===== src/rtl/instruction_fetch_unit_pkg.sv =====
// Shared definitions for the fetch stage: widths, NOP encoding, fault causes
// and the IF/ID pipeline record.
package instruction_fetch_unit_pkg;

  localparam int XLEN    = 32;
  localparam int IMEM_AW = 10;

  localparam logic [XLEN-1:0] NOP_INST         = 32'h0000_0013;
  localparam logic [XLEN-1:0] RESET_PC_DEFAULT = 32'h0000_0000;

  typedef enum logic [1:0] {
    FF_NONE     = 2'b00,
    FF_MISALIGN = 2'b01,
    FF_RANGE    = 2'b10
  } fetch_fault_e;

  typedef struct packed {
    logic            valid;
    logic [XLEN-1:0] pc;
    logic [XLEN-1:0] pc_plus4;
    logic [XLEN-1:0] inst;
    fetch_fault_e    fault;
  } if_id_t;

  localparam if_id_t IF_ID_BUBBLE = '{
    valid:    1'b0,
    pc:       '0,
    pc_plus4: '0,
    inst:     NOP_INST,
    fault:    FF_NONE
  };

endpackage


===== src/rtl/instruction_fetch_unit_if_id_register.sv =====
// IF/ID pipeline register: flush loads a bubble and wins over stall;
// stall holds the current contents.
module if_id_register
  import instruction_fetch_unit_pkg::*;
(
  input  logic   clk,
  input  logic   rst_n,
  input  logic   stall,
  input  logic   flush,
  input  if_id_t d,
  output if_id_t q
);

  always_ff @(posedge clk or negedge rst_n) begin
    if (!rst_n) begin
      q <= IF_ID_BUBBLE;
    end else if (flush) begin
      q <= IF_ID_BUBBLE;
    end else if (!stall) begin
      q <= d;
    end
  end

endmodule


===== src/rtl/instruction_fetch_unit.sv =====
// Fetch front end: owns the PC, addresses instruction memory and captures the
// returned word (or a NOP plus fault cause) into the IF/ID register.
module instruction_fetch_unit
  import instruction_fetch_unit_pkg::*;
#(
  parameter logic [XLEN-1:0] RESET_PC            = RESET_PC_DEFAULT,
  parameter int              DATA_WIDTH          = XLEN,
  parameter int              INST_MEM_ADDR_WIDTH = IMEM_AW
) (
  input  logic                           clk,
  input  logic                           rst_n,
  input  logic                           stall_i,
  input  logic                           redirect_i,
  input  logic [DATA_WIDTH-1:0]          redirect_pc_i,
  output logic [INST_MEM_ADDR_WIDTH-1:0] imem_addr_o,
  input  logic [DATA_WIDTH-1:0]          imem_data_i,
  output logic [DATA_WIDTH-1:0]          pc_o,
  output logic                           if_id_valid_o,
  output logic [DATA_WIDTH-1:0]          if_id_pc_o,
  output logic [DATA_WIDTH-1:0]          if_id_pc_plus4_o,
  output logic [DATA_WIDTH-1:0]          if_id_inst_o,
  output logic [1:0]                     if_id_fault_o
);

  // Misalignment outranks out-of-range; a faulted fetch still advances.
  function automatic fetch_fault_e classify_fault(input logic [DATA_WIDTH-1:0] pc);
    if (pc[1:0] != 2'b00) return FF_MISALIGN;
    if ((pc >> (INST_MEM_ADDR_WIDTH + 2)) != '0) return FF_RANGE;
    return FF_NONE;
  endfunction

  logic [DATA_WIDTH-1:0] pc_p0;
  logic [DATA_WIDTH-1:0] pc_plus4_p0;
  fetch_fault_e          fault_p0;
  if_id_t                capture_p0;
  if_id_t                if_id_p1;

  assign pc_plus4_p0 = pc_p0 + DATA_WIDTH'(4);
  assign fault_p0    = classify_fault(pc_p0);

  always_ff @(posedge clk or negedge rst_n) begin
    if (!rst_n) begin
      pc_p0 <= RESET_PC;
    end else if (redirect_i) begin
      pc_p0 <= redirect_pc_i;
    end else if (!stall_i) begin
      pc_p0 <= pc_plus4_p0;
    end
  end

  assign imem_addr_o = pc_p0[INST_MEM_ADDR_WIDTH+1:2];
  assign pc_o        = pc_p0;

  assign capture_p0 = '{
    valid:    1'b1,
    pc:       pc_p0,
    pc_plus4: pc_plus4_p0,
    inst:     (fault_p0 == FF_NONE) ? imem_data_i : NOP_INST,
    fault:    fault_p0
  };

  // ---- stage boundary: IF -> IF/ID ----
  if_id_register u_if_id (
    .clk   (clk),
    .rst_n (rst_n),
    .stall (stall_i),
    .flush (redirect_i),
    .d     (capture_p0),
    .q     (if_id_p1)
  );

  assign if_id_valid_o    = if_id_p1.valid;
  assign if_id_pc_o       = if_id_p1.pc;
  assign if_id_pc_plus4_o = if_id_p1.pc_plus4;
  assign if_id_inst_o     = if_id_p1.inst;
  assign if_id_fault_o    = if_id_p1.fault;

endmodule

===== config.mk =====
export PLATFORM = asap7
export DESIGN_NAME = instruction_fetch_unit
export DESIGN_NICKNAME = d
export VERILOG_FILES = /design/src/rtl/instruction_fetch_unit_pkg.sv /design/src/rtl/instruction_fetch_unit_if_id_register.sv /design/src/rtl/instruction_fetch_unit.sv
export SDC_FILE = /design/constraint.sdc
export NUM_CORES = 1
export LEC_CHECK = 0
export BUFFER_PORTS_ARGS = -buffer_cell BUFx2_ASAP7_75t_R
export CORE_MARGIN = 1.5
export CORE_UTILIZATION = 25
export CORNER = BC
export CTS_CLUSTER_DIAMETER = 50
export CTS_CLUSTER_SIZE = 40
export DETAILED_ROUTE_END_ITERATION = 8
export GPL_ROUTABILITY_DRIVEN = 0
export PLACE_DENSITY_LB_ADDON = 0.08
export SYNTH_ARGS = -nofsm -noshare
export SYNTH_HDL_FRONTEND = slang
export SYNTH_SLANG_ARGS = --single-unit
export TNS_END_PERCENT = 1

===== constraint.sdc =====
# times in ps, capacitances in fF
create_clock -name clk -period 499 [get_ports clk]
set_input_delay 0 -clock clk [delete_from_list [all_inputs] [get_ports clk]]
set_output_delay 0 -clock clk [all_outputs]
set_load 10 [all_outputs]

==> results of run 1 <==
power breakdown:
part           total (mW)  switching, mW  internal, mW
clock               0.452          0.160         0.292
combinational       0.313          0.191         0.122
sequential          0.317         0.0255         0.291
cell type report:
type | count | area (um2) | area share (%)
tie cells | 129 | 5.64 | 3.97
flip-flops and latches | 129 | 48.9 | 34.4
multi-input cells | 321 | 34.0 | 23.9
repair buffers | 519 | 38.1 | 26.8
inverters | 138 | 6.05 | 4.26
well taps | 140 | 4.08 | 2.87
clock inverters | 2 | 0.146 | 0.103
clock buffers | 28 | 5.31 | 3.73
per-stage QoR:
| stage | hold WS [ps] | worst slack (ps) | instances | power, mW |
|---|---|---|---|---|
| after floorplan | -25.8 | 279 | 770 | 0.521 |
| after global placement | 13.8 | 231 | 1070 | 0.587 |
| after detailed placement | 13.9 | 230 | 1070 | 0.586 |
| after CTS | -20.3 | 214 | 1321 | 1.08 |
| after global routing | 1.11 | 199 | 1406 | 1.12 |
| final | 4.04 | 210 | 1406 | 1.08 |
critical path, delay by kind of cell, from the launching register on:
kind	cells	cell delay, ps
and+or+nand+nor	3	149
DFF	1	56
AOI/OAI and AO/OA	1	39
buffers and inverters	1	15
sequential cells by signal, indices dropped and copies added, names as in the netlist:
name       count
u_if_id.q     97
pc_o          32
routing by layer:
layer | vias to the layer above | wire [um] | part of all wire (%)
M7 | - | 0 | 0
M6 | 0 | 1 | 0.032
M5 | 3 | 154 | 5.0
M4 | 163 | 184 | 5.9
M3 | 422 | 1520 | 49
M2 | 4812 | 1230 | 40
M1 | 3254 | - | -
synth_stat cells, types with 13 or more instances:
cell type      n  area [um2]
NAND2x1       44        3.85
OR2x2         18        1.57
OR4x1         13        1.33
INVx1        138        6.04
BUFx2         50        3.65
AND2x2        18        1.57
DFFASRHQNx1  129        48.9
OA211x2       36        4.20
AO21x1        35        3.06
OAI21x1       13        1.52
OR3x1         17        1.49
AO32x1        41        4.78
cells by family (layout without fill, tap and decap cells):
| family | count (synthesis) | after routing | share of synthesized area [%] |
|---|---|---|---|
| buffers and inverters | 191 | 687 | 10.8 |
| AOI/OAI and AO/OA | 158 | 158 | 19.3 |
| and+or+nand+nor | 149 | 149 | 14.8 |
| DFF | 129 | 129 | 52.6 |
| xor gates and xnor gates | 14 | 14 | 2.41 |
| other | 1 | 129 | 0.0470 |
worst min-delay path by stage:
stage,from,to
floorplan,rst_n,u_if_id.q[2]
global placement,imem_data_i[21],u_if_id.q[23]
detailed placement,imem_data_i[18],u_if_id.q[20]
CTS,imem_data_i[21],u_if_id.q[23]
global route,redirect_pc_i[21],pc_o[21]
finish,redirect_pc_i[21],pc_o[21]
timing repair:
action,4_1_cts,5_1_grt
endpoints found under the hold margin,125,47
setup endpoints to repair,0,0
hold buffers,221,85
resized for setup,0,0
==> results.sh, run 1 <==
export IMPL_die_w_um=22.3
export IMPL_max_freq_mhz=3450
export IMPL_whs_path_depth=6
export IMPL_io_buffers=208
export IMPL_cp_endpoint="u_if_id.q[8]"
export IMPL_path_cells="AND4x1 > AND5x1 > AND5x1 > AO32x1 > BUFx2"
export IMPL_root_buffer="BUFx4"
export IMPL_avgSynthCellArea_um2=0.145
export IMPL_core_area_um2=363
export IMPL_ys_types=34
export IMPL_yosysWarnings=1
export IMPL_path_max_fanout=32
export IMPL_clk_path_buf_depth=2
export IMPL_grt_use_m4_pct=2.25
export IMPL_worst_slew_pin_slew_ps=196
export IMPL_worstSetupStartpoint="pc_o[13]"
export IMPL_r2r_end="u_if_id.q[8]"
export IMPL_grt_busiest_layer="M2"
export IMPL_syn_cell_area_um2=93.0
export IMPL_required_ps=548
export IMPL_drtIter0Drc=220
export IMPL_slew_viol_final=0
export IMPL_syn_to_final_growth_pct=52.9
export IMPL_criticalPathCategory="flop to flop"
export IMPL_path_clk_slew_ps=13
export IMPL_maxCapViolations=0
export IMPL_dieArea_um2=497
export IMPL_fin_skew_ps=4.49
export IMPL_insertion_delay_ps=64
export IMPL_layout_common_cells="513 x BUFx2, 137 x INVx1, 129 x DFFASRHQNx1, 129 x TIEHIx1, 44 x NAND2x1"
export IMPL_h_tree_depth=4
export IMPL_leakage_nw=69.9
export IMPL_use_m2_pct=16.4
export IMPL_timing_setup_tns_ps=0
export IMPL_start_util_pct=25.6
export IMPL_status="finished clean"
export IMPL_cts_made_buffers=17
export IMPL_final_common_cell="BUFx2"
export IMPL_clock_sinks=129
export IMPL_fin_util_pct=39.1
export IMPL_num_antenna_cells=0
export IMPL_gr_usage_m3_pct=14.9
export IMPL_synth_async_sr_flop_share_pct=100
export IMPL_crit_path_end_kind="flop"
export IMPL_grt_overflow=0
export IMPL_placed_cell_area_um2=114
export IMPL_drt_first_pass_iters=4
export IMPL_reg2regPathDepth=5
export IMPL_crit_top_cell="AND5x1"
export IMPL_ant_nets=0
export IMPL_setup_viol=0
export IMPL_max_slew_margin_rel_pct=38.6
export IMPL_routed_via_density=6.16
export IMPL_ys_flop_type="DFFASRHQNx1"
export IMPL_die_h_um=22.3
export IMPL_reg2reg_slack_ps=210
export IMPL_fillers=1986
export IMPL_grt_use_total_pct=7.44
export IMPL_dpl_hpwl_um=2070
export IMPL_rsz0062_at_grt="no"
export IMPL_hold_viol=0
export IMPL_rows=70
export IMPL_slowest_delay_ps=90
export IMPL_hold_path_class="primary input to flop"
export IMPL_p_per_area_nw_per_um2=7610
export IMPL_grt_max_degree=89
export IMPL_r2r_start="pc_o[13]"
export IMPL_drc=0
export IMPL_synth_cells=642
export IMPL_io_pins=209
export IMPL_tritoncts="built"
export IMPL_final_cell_area_um2=142
export IMPL_critPathArrivalTime_ps=338
export IMPL_ys_seq_area_share_pct=52.6
export IMPL_ys_ff_latch=129
export IMPL_period_minus_slack_ps=289
export IMPL_final_layout_size_suffix_gt1_share_pct=51.4
export IMPL_crit_slowest_cell="AND5x1"
export IMPL_wl_per_cell_um=2.20
export IMPL_grt_pass1_vias=7993
export IMPL_wl_um=3090
export IMPL_grt_pass1_wl_um=4640
export IMPL_vias=8654
export IMPL_layout_nets=1323
export IMPL_irDropWorstVdd_mv=2.92
export IMPL_critPathLaunchType="flop"
export IMPL_cts_setup_buffers=0
export IMPL_finalCritPeriodShare_pct=58.0
(Power assumes the default switching activity.)
==> run 2, diff against run 1 <==
==> constraint.sdc (replaced) <==
# times in ps, capacitances in fF
create_clock -name clk -period 245 [get_ports clk]
set_input_delay 0 -clock clk [delete_from_list [all_inputs] [get_ports clk]]
set_output_delay 0 -clock clk [all_outputs]
set_load 10 [all_outputs]
==> results.sh, run 2 (synthesized netlist as in run 1, its figures left out) <==
export IMPL_rows=70
export IMPL_layout_common_cells="524 x BUFx2, 137 x INVx1, 129 x DFFASRHQNx1, 129 x TIEHIx1, 44 x NAND2x1"
export IMPL_wl_per_cell_um=2.21
export IMPL_hold_path_class="primary input to flop"
export IMPL_p_sw_mw=0.775
export IMPL_worst_path_buf_inv=2
export IMPL_max_freq_mhz=4220
export IMPL_die_w_um=22.3
export IMPL_grt_max_degree=89
export IMPL_cts_made_buffers=17
export IMPL_routed_via_density=6.18
export IMPL_crit_top_cell="AND5x1"
export IMPL_p_int_mw=1.42
export IMPL_crit_family="simple AND/OR/NAND/NOR gates"
export IMPL_start_util_pct=25.6
export IMPL_pwr_share_seq_pct=28.9
export IMPL_p_comb_share_pct=30.3
export IMPL_root_buffer="BUFx4"
export IMPL_dieArea_um2=497
export IMPL_slew_viol_final=0
export IMPL_num_antenna_cells=0
export IMPL_fin_skew_ps=4.23
export IMPL_wl_um=3160
export IMPL_grt_busiest_layer="M2"
export IMPL_maxCapViolations=0
export IMPL_p_per_area_nw_per_um2=15200
export IMPL_layout_nets=1349
export IMPL_timing_setup_tns_ps=0
export IMPL_insertion_delay_ps=64
export IMPL_reg2regPathDepth=6
export IMPL_dpl_hpwl_um=2140
export IMPL_largest_register="u_if_id.q"
export IMPL_path_clk_slew_ps=11
export IMPL_setup_viol=0
export IMPL_io_pins=209
export IMPL_r2r_start="pc_o[13]"
export IMPL_grt_pass1_wl_um=4640
export IMPL_crit_slowest_cell="DFFASRHQNx1"
export IMPL_core_area_um2=363
export IMPL_clock_sinks=129
export IMPL_final_cell_area_um2=144
export IMPL_placed_cell_area_um2=116
export IMPL_gr_usage_m3_pct=14.9
export IMPL_crit_path_end_kind="flop"
export IMPL_cts_repair_resize_count=0
export IMPL_cp_endpoint="u_if_id.q[7]"
export IMPL_period_minus_slack_ps=237
export IMPL_critPathLaunchType="flop"
export IMPL_cp_depth=6
export IMPL_critPathArrivalTime_ps=286
export IMPL_hold_viol=0
export IMPL_drc=0
export IMPL_cts_setup_buffers=0
export IMPL_reg2reg_slack_ps=8
export IMPL_io_buffers=208
export IMPL_largest_register_ffs=97
export IMPL_grt_pass1_vias=7981
export IMPL_h_tree_depth=4
export IMPL_leakage_nw=72.0
export IMPL_finalCritPeriodShare_pct=96.7
export IMPL_fin_cells=1434
export IMPL_grt_overflow=0
export IMPL_path_cells="AND4x1 > AND5x1 > AND5x1 > BUFx6f > AO32x1 > BUFx2"
export IMPL_use_m2_pct=16.4
export IMPL_whs_ps=2.67
export IMPL_clk_path_buf_depth=2
export IMPL_r2r_end="u_if_id.q[7]"
export IMPL_criticalPathCategory="flop to flop"
export IMPL_die_h_um=22.3
export IMPL_required_ps=294
export IMPL_clockPowerShare_pct=40.7
export IMPL_worst_slew_pin_slew_ps=186
export IMPL_drtIter0Drc=166
export IMPL_syn_to_final_growth_pct=55.3
export IMPL_drt_first_pass_iters=4
export IMPL_vias=8868
export IMPL_ant_nets=0
export IMPL_status="finished clean"
export IMPL_final_layout_size_suffix_gt1_share_pct=52.5
export IMPL_power_switching_share_pct=35.3
export IMPL_irDropWorstVdd_mv=5.08
export IMPL_worstSetupStartpoint="pc_o[13]"
export IMPL_tritoncts="built"
export IMPL_post_place_cells=1090
export IMPL_slowest_delay_ps=56
export IMPL_rsz0062_at_grt="no"
export IMPL_grt_use_m4_pct=2.63
export IMPL_grt_use_total_pct=7.51
export IMPL_cts_hold_buf=227
export IMPL_path_max_fanout=32
export IMPL_final_common_cell="BUFx2"
export IMPL_max_slew_margin_rel_pct=41.9
-- run 2: cell types whose count changed in the layout (fill, tap and decap cells not counted) --
cell / change
BUFx3: +16
BUFx2: +11
BUFx6f: +4
BUFx8: -3
INVx3: -1
INVx4: +1
-- run 2: worst register-to-register path, stage by stage, from the launching register on --
cell	delay, ps
DFFASRHQNx1	56
AND4x1	26
AND5x1	35
AND5x1	34
BUFx6f	20
AO32x1	37
BUFx2	14
-- run 2: area by class of cell --
cell class / instances / area [um2]
fillers: 2012 / 219
flip-flops and latches: 129 / 48.9
repair buffers: 545 / 40.5
multi-input cells: 321 / 34.0
inverters: 138 / 6.05
tie cells: 129 / 5.64
clock buffers: 30 / 5.15
well taps: 140 / 4.08
clock inverters: 2 / 0.160
-- run 2: metrics by stage --
stage               setup WS, ps  utilization (%)  power (mW)
floorplan                   24.6                -        1.06
global placement            25.9             32.0        1.21
detailed placement          24.2             32.0        1.21
CTS                         12.8             38.1        2.19
global route                4.78             39.8        2.27
finish                      8.18             39.8        2.20
-- run 2: power by group through the flow --
| stage | Sequential [mW] | Clock, mW | Combinational [mW] |
|---|---|---|---|
| final | 0.636 | 0.895 | 0.666 |
| after global routing | 0.639 | 0.941 | 0.695 |
| after CTS | 0.636 | 0.913 | 0.641 |
| after detailed placement | 0.647 | 0 | 0.561 |
| after global placement | 0.647 | 0 | 0.563 |
| after floorplan | 0.645 | 0 | 0.417 |
-- run 2: metal layers --
metal,part of all wire [%],vias up,wire length (um)
M1,-,3308,-
M2,40,4936,1250
M3,49,463,1540
M4,6.5,161,206
M5,5.3,0,168
M6,0,0,0
M7,0,-,0
-- run 2: how the worst min path moves through the flow --
stage / from / end / slack (ps) / cells past startpoint
final: redirect_pc_i[15] / pc_o[15] / 3 / 6
after global routing: redirect_pc_i[21] / pc_o[21] / 0.5 / 6
after CTS: imem_data_i[21] / u_if_id.q[23] / -21 / 5
after detailed placement: rst_n / u_if_id.q[71] / 12 / 1
after global placement: rst_n / u_if_id.q[71] / 12 / 1
after floorplan: rst_n / u_if_id.q[2] / -26 / 0
==> run 3, diff against run 2 <==
--- a/config.mk
+++ b/config.mk
@@ -6,7 +6,6 @@
 export NUM_CORES = 1
 export LEC_CHECK = 0
 export BUFFER_PORTS_ARGS = -buffer_cell BUFx2_ASAP7_75t_R
-export CORE_MARGIN = 1.5
 export CORE_UTILIZATION = 25
 export CORNER = BC
 export CTS_CLUSTER_DIAMETER = 50
==> constraint.sdc (replaced) <==
# times in ps, capacitances in fF
create_clock -name clk -period 210 [get_ports clk]
set_input_delay 0 -clock clk [delete_from_list [all_inputs] [get_ports clk]]
set_output_delay 0 -clock clk [all_outputs]
set_load 10 [all_outputs]
==> results.sh, run 3 (synthesized netlist as in run 1, its figures left out) <==
export IMPL_status="finished clean"
export IMPL_path_max_fanout=8
export IMPL_period_minus_slack_ps=210
export IMPL_rows=71
export IMPL_fin_skew_ps=3.48
export IMPL_finalCritPeriodShare_pct=100
export IMPL_leakage_nw=75.4
export IMPL_final_layout_size_suffix_gt1_share_pct=53.9
export IMPL_die_w_um=21.3
export IMPL_io_buffers=208
export IMPL_die_h_um=21.3
export IMPL_grt_pass1_vias=8453
export IMPL_fin_ws_ps=0.0909
export IMPL_clk_path_buf_depth=2
export IMPL_routed_via_density=6.05
export IMPL_final_common_cell="BUFx2"
export IMPL_wl_m2_um=1240
export IMPL_use_m2_pct=18.0
export IMPL_preCtsSetupSlack_ps=1.18
export IMPL_drt_first_pass_iters=3
export IMPL_slew_viol_final=0
export IMPL_root_buffer="BUFx4"
export IMPL_clock_sinks=129
export IMPL_dieArea_um2=453
export IMPL_fin_cells=1468
export IMPL_start_util_pct=25.2
export IMPL_num_antenna_cells=0
export IMPL_drc=0
export IMPL_h_tree_depth=4
export IMPL_rsz0062_at_grt="yes"
export IMPL_crit_path_end_kind="flop"
export IMPL_insertion_delay_ps=63
export IMPL_grt_overflow=0
export IMPL_post_place_cells=1120
export IMPL_critPathArrivalTime_ps=257
export IMPL_whs_ps=3.80
export IMPL_critPathLaunchType="flop"
export IMPL_maxCapViolations=0
export IMPL_wl_m3_um=1530
export IMPL_max_slew_margin_rel_pct=66.0
export IMPL_drtIter0Drc=220
export IMPL_wl_per_cell_um=2.10
export IMPL_syn_to_final_growth_pct=59.1
export IMPL_grt_use_total_pct=8.14
export IMPL_vias=8877
export IMPL_cts_made_buffers=17
export IMPL_dpl_hpwl_um=2050
export IMPL_setup_viol=0
export IMPL_grt_busiest_layer="M2"
export IMPL_grt_use_m4_pct=2.48
export IMPL_max_freq_mhz=4760
export IMPL_largest_register="u_if_id.q"
export IMPL_io_pins=209
export IMPL_path_clk_slew_ps=11
export IMPL_hold_viol=0
export IMPL_layout_nets=1381
export IMPL_hold_path_class="primary input to flop"
export IMPL_layout_common_cells="518 x BUFx2, 137 x INVx1, 129 x DFFASRHQNx1, 129 x TIEHIx1, 52 x BUFx3"
export IMPL_grt_max_degree=89
export IMPL_core_area_um2=369
export IMPL_criticalPathCategory="flop to flop"
export IMPL_required_ps=257
export IMPL_irDropWorstVdd_mv=5.73
export IMPL_gr_usage_m3_pct=16.6
export IMPL_grt_pass1_wl_um=4580
export IMPL_worst_slew_pin_slew_ps=109
export IMPL_tritoncts="built"
export IMPL_wl_m4_um=186
export IMPL_wl_um=3080
export IMPL_ant_nets=0
export IMPL_p_per_area_nw_per_um2=17800
export IMPL_largest_register_ffs=97
[run 3: cell count changes in the layout (fill, tap and decap cells not counted), sizes merged]
cell	delta
INV	+4
BUF	+28
[run 3: per-stage QoR]
| stage | power (mW) | setup TNS (ps) | utilization (%) | instance area, um2 |
|---|---|---|---|---|
| floorplan | 1.24 | -60.0 | - | 98.6 |
| global placement | 1.43 | 0 | 32.3 | 119 |
| detailed placement | 1.43 | 0 | 32.3 | 119 |
| CTS | 2.62 | -0.158 | 38.5 | 142 |
| global route | 2.72 | -36.4 | 40.2 | 148 |
| finish | 2.63 | 0 | 40.2 | 148 |
[run 3: critical path: stages (launching register included)]
cell         delay (ps)
DFFASRHQNx1          49
OR4x1                30
OR3x2                37
BUFx3                22
OR2x2                19
XNOR2x2              20
AO22x1               15
[run 3: path summary, 6_finish.rpt]
path	end	cells after the start	slack [ps]	start
hold reg to reg	u_if_id.q[6]	1	39	u_if_id.q[6]
hold / removal	pc_o[15]	6	4	redirect_pc_i[15]
setup / recovery	u_if_id.q[50]	6	0.09	pc_o[13]
min in group asynchronous	pc_o[23]	6	7	rst_n
max in group asynchronous	u_if_id.q[54]	7	150	rst_n
setup reg to reg	u_if_id.q[50]	6	0.09	pc_o[13]
[run 3: report_power, final]
| part | leakage, nW | switching [mW] | internal [mW] |
|---|---|---|---|
| clock | 5.10 | 0.401 | 0.682 |
| combinational | 56.4 | 0.482 | 0.324 |
| sequential | 13.9 | 0.0446 | 0.692 |
| total | 75.4 | 0.928 | 1.70 |
[run 3: layout make-up]
cell class	instances	area, um2
Clock buffer	26	5.07
Clock inverter	6	0.467
Fill cell	1991	221
Inverter	138	6.05
Multi-Input combinational cell	321	34.3
Sequential cell	129	48.9
Tap cell	142	4.14
Tie cell	129	5.64
Timing Repair Buffer	577	43.4
[run 3: routing by layer]
metal / part of all wire, % / up-vias
M1: - / 3372
M3: 50 / 426
M6: 0 / 0
M7: 0 / -
M4: 6.0 / 153
M5: 4.2 / 2
M2: 40 / 4924
[run 3: repair_timing]
action / CTS / global route
pin swaps: 5 / 18
setup buffers: 4 / 0
gates resized for setup: 0 / 9
endpoints found under the setup margin: 5 / 53
hold buffers: 234 / 77
endpoints found under the hold margin: 194 / 35
cloned: 0 / 1
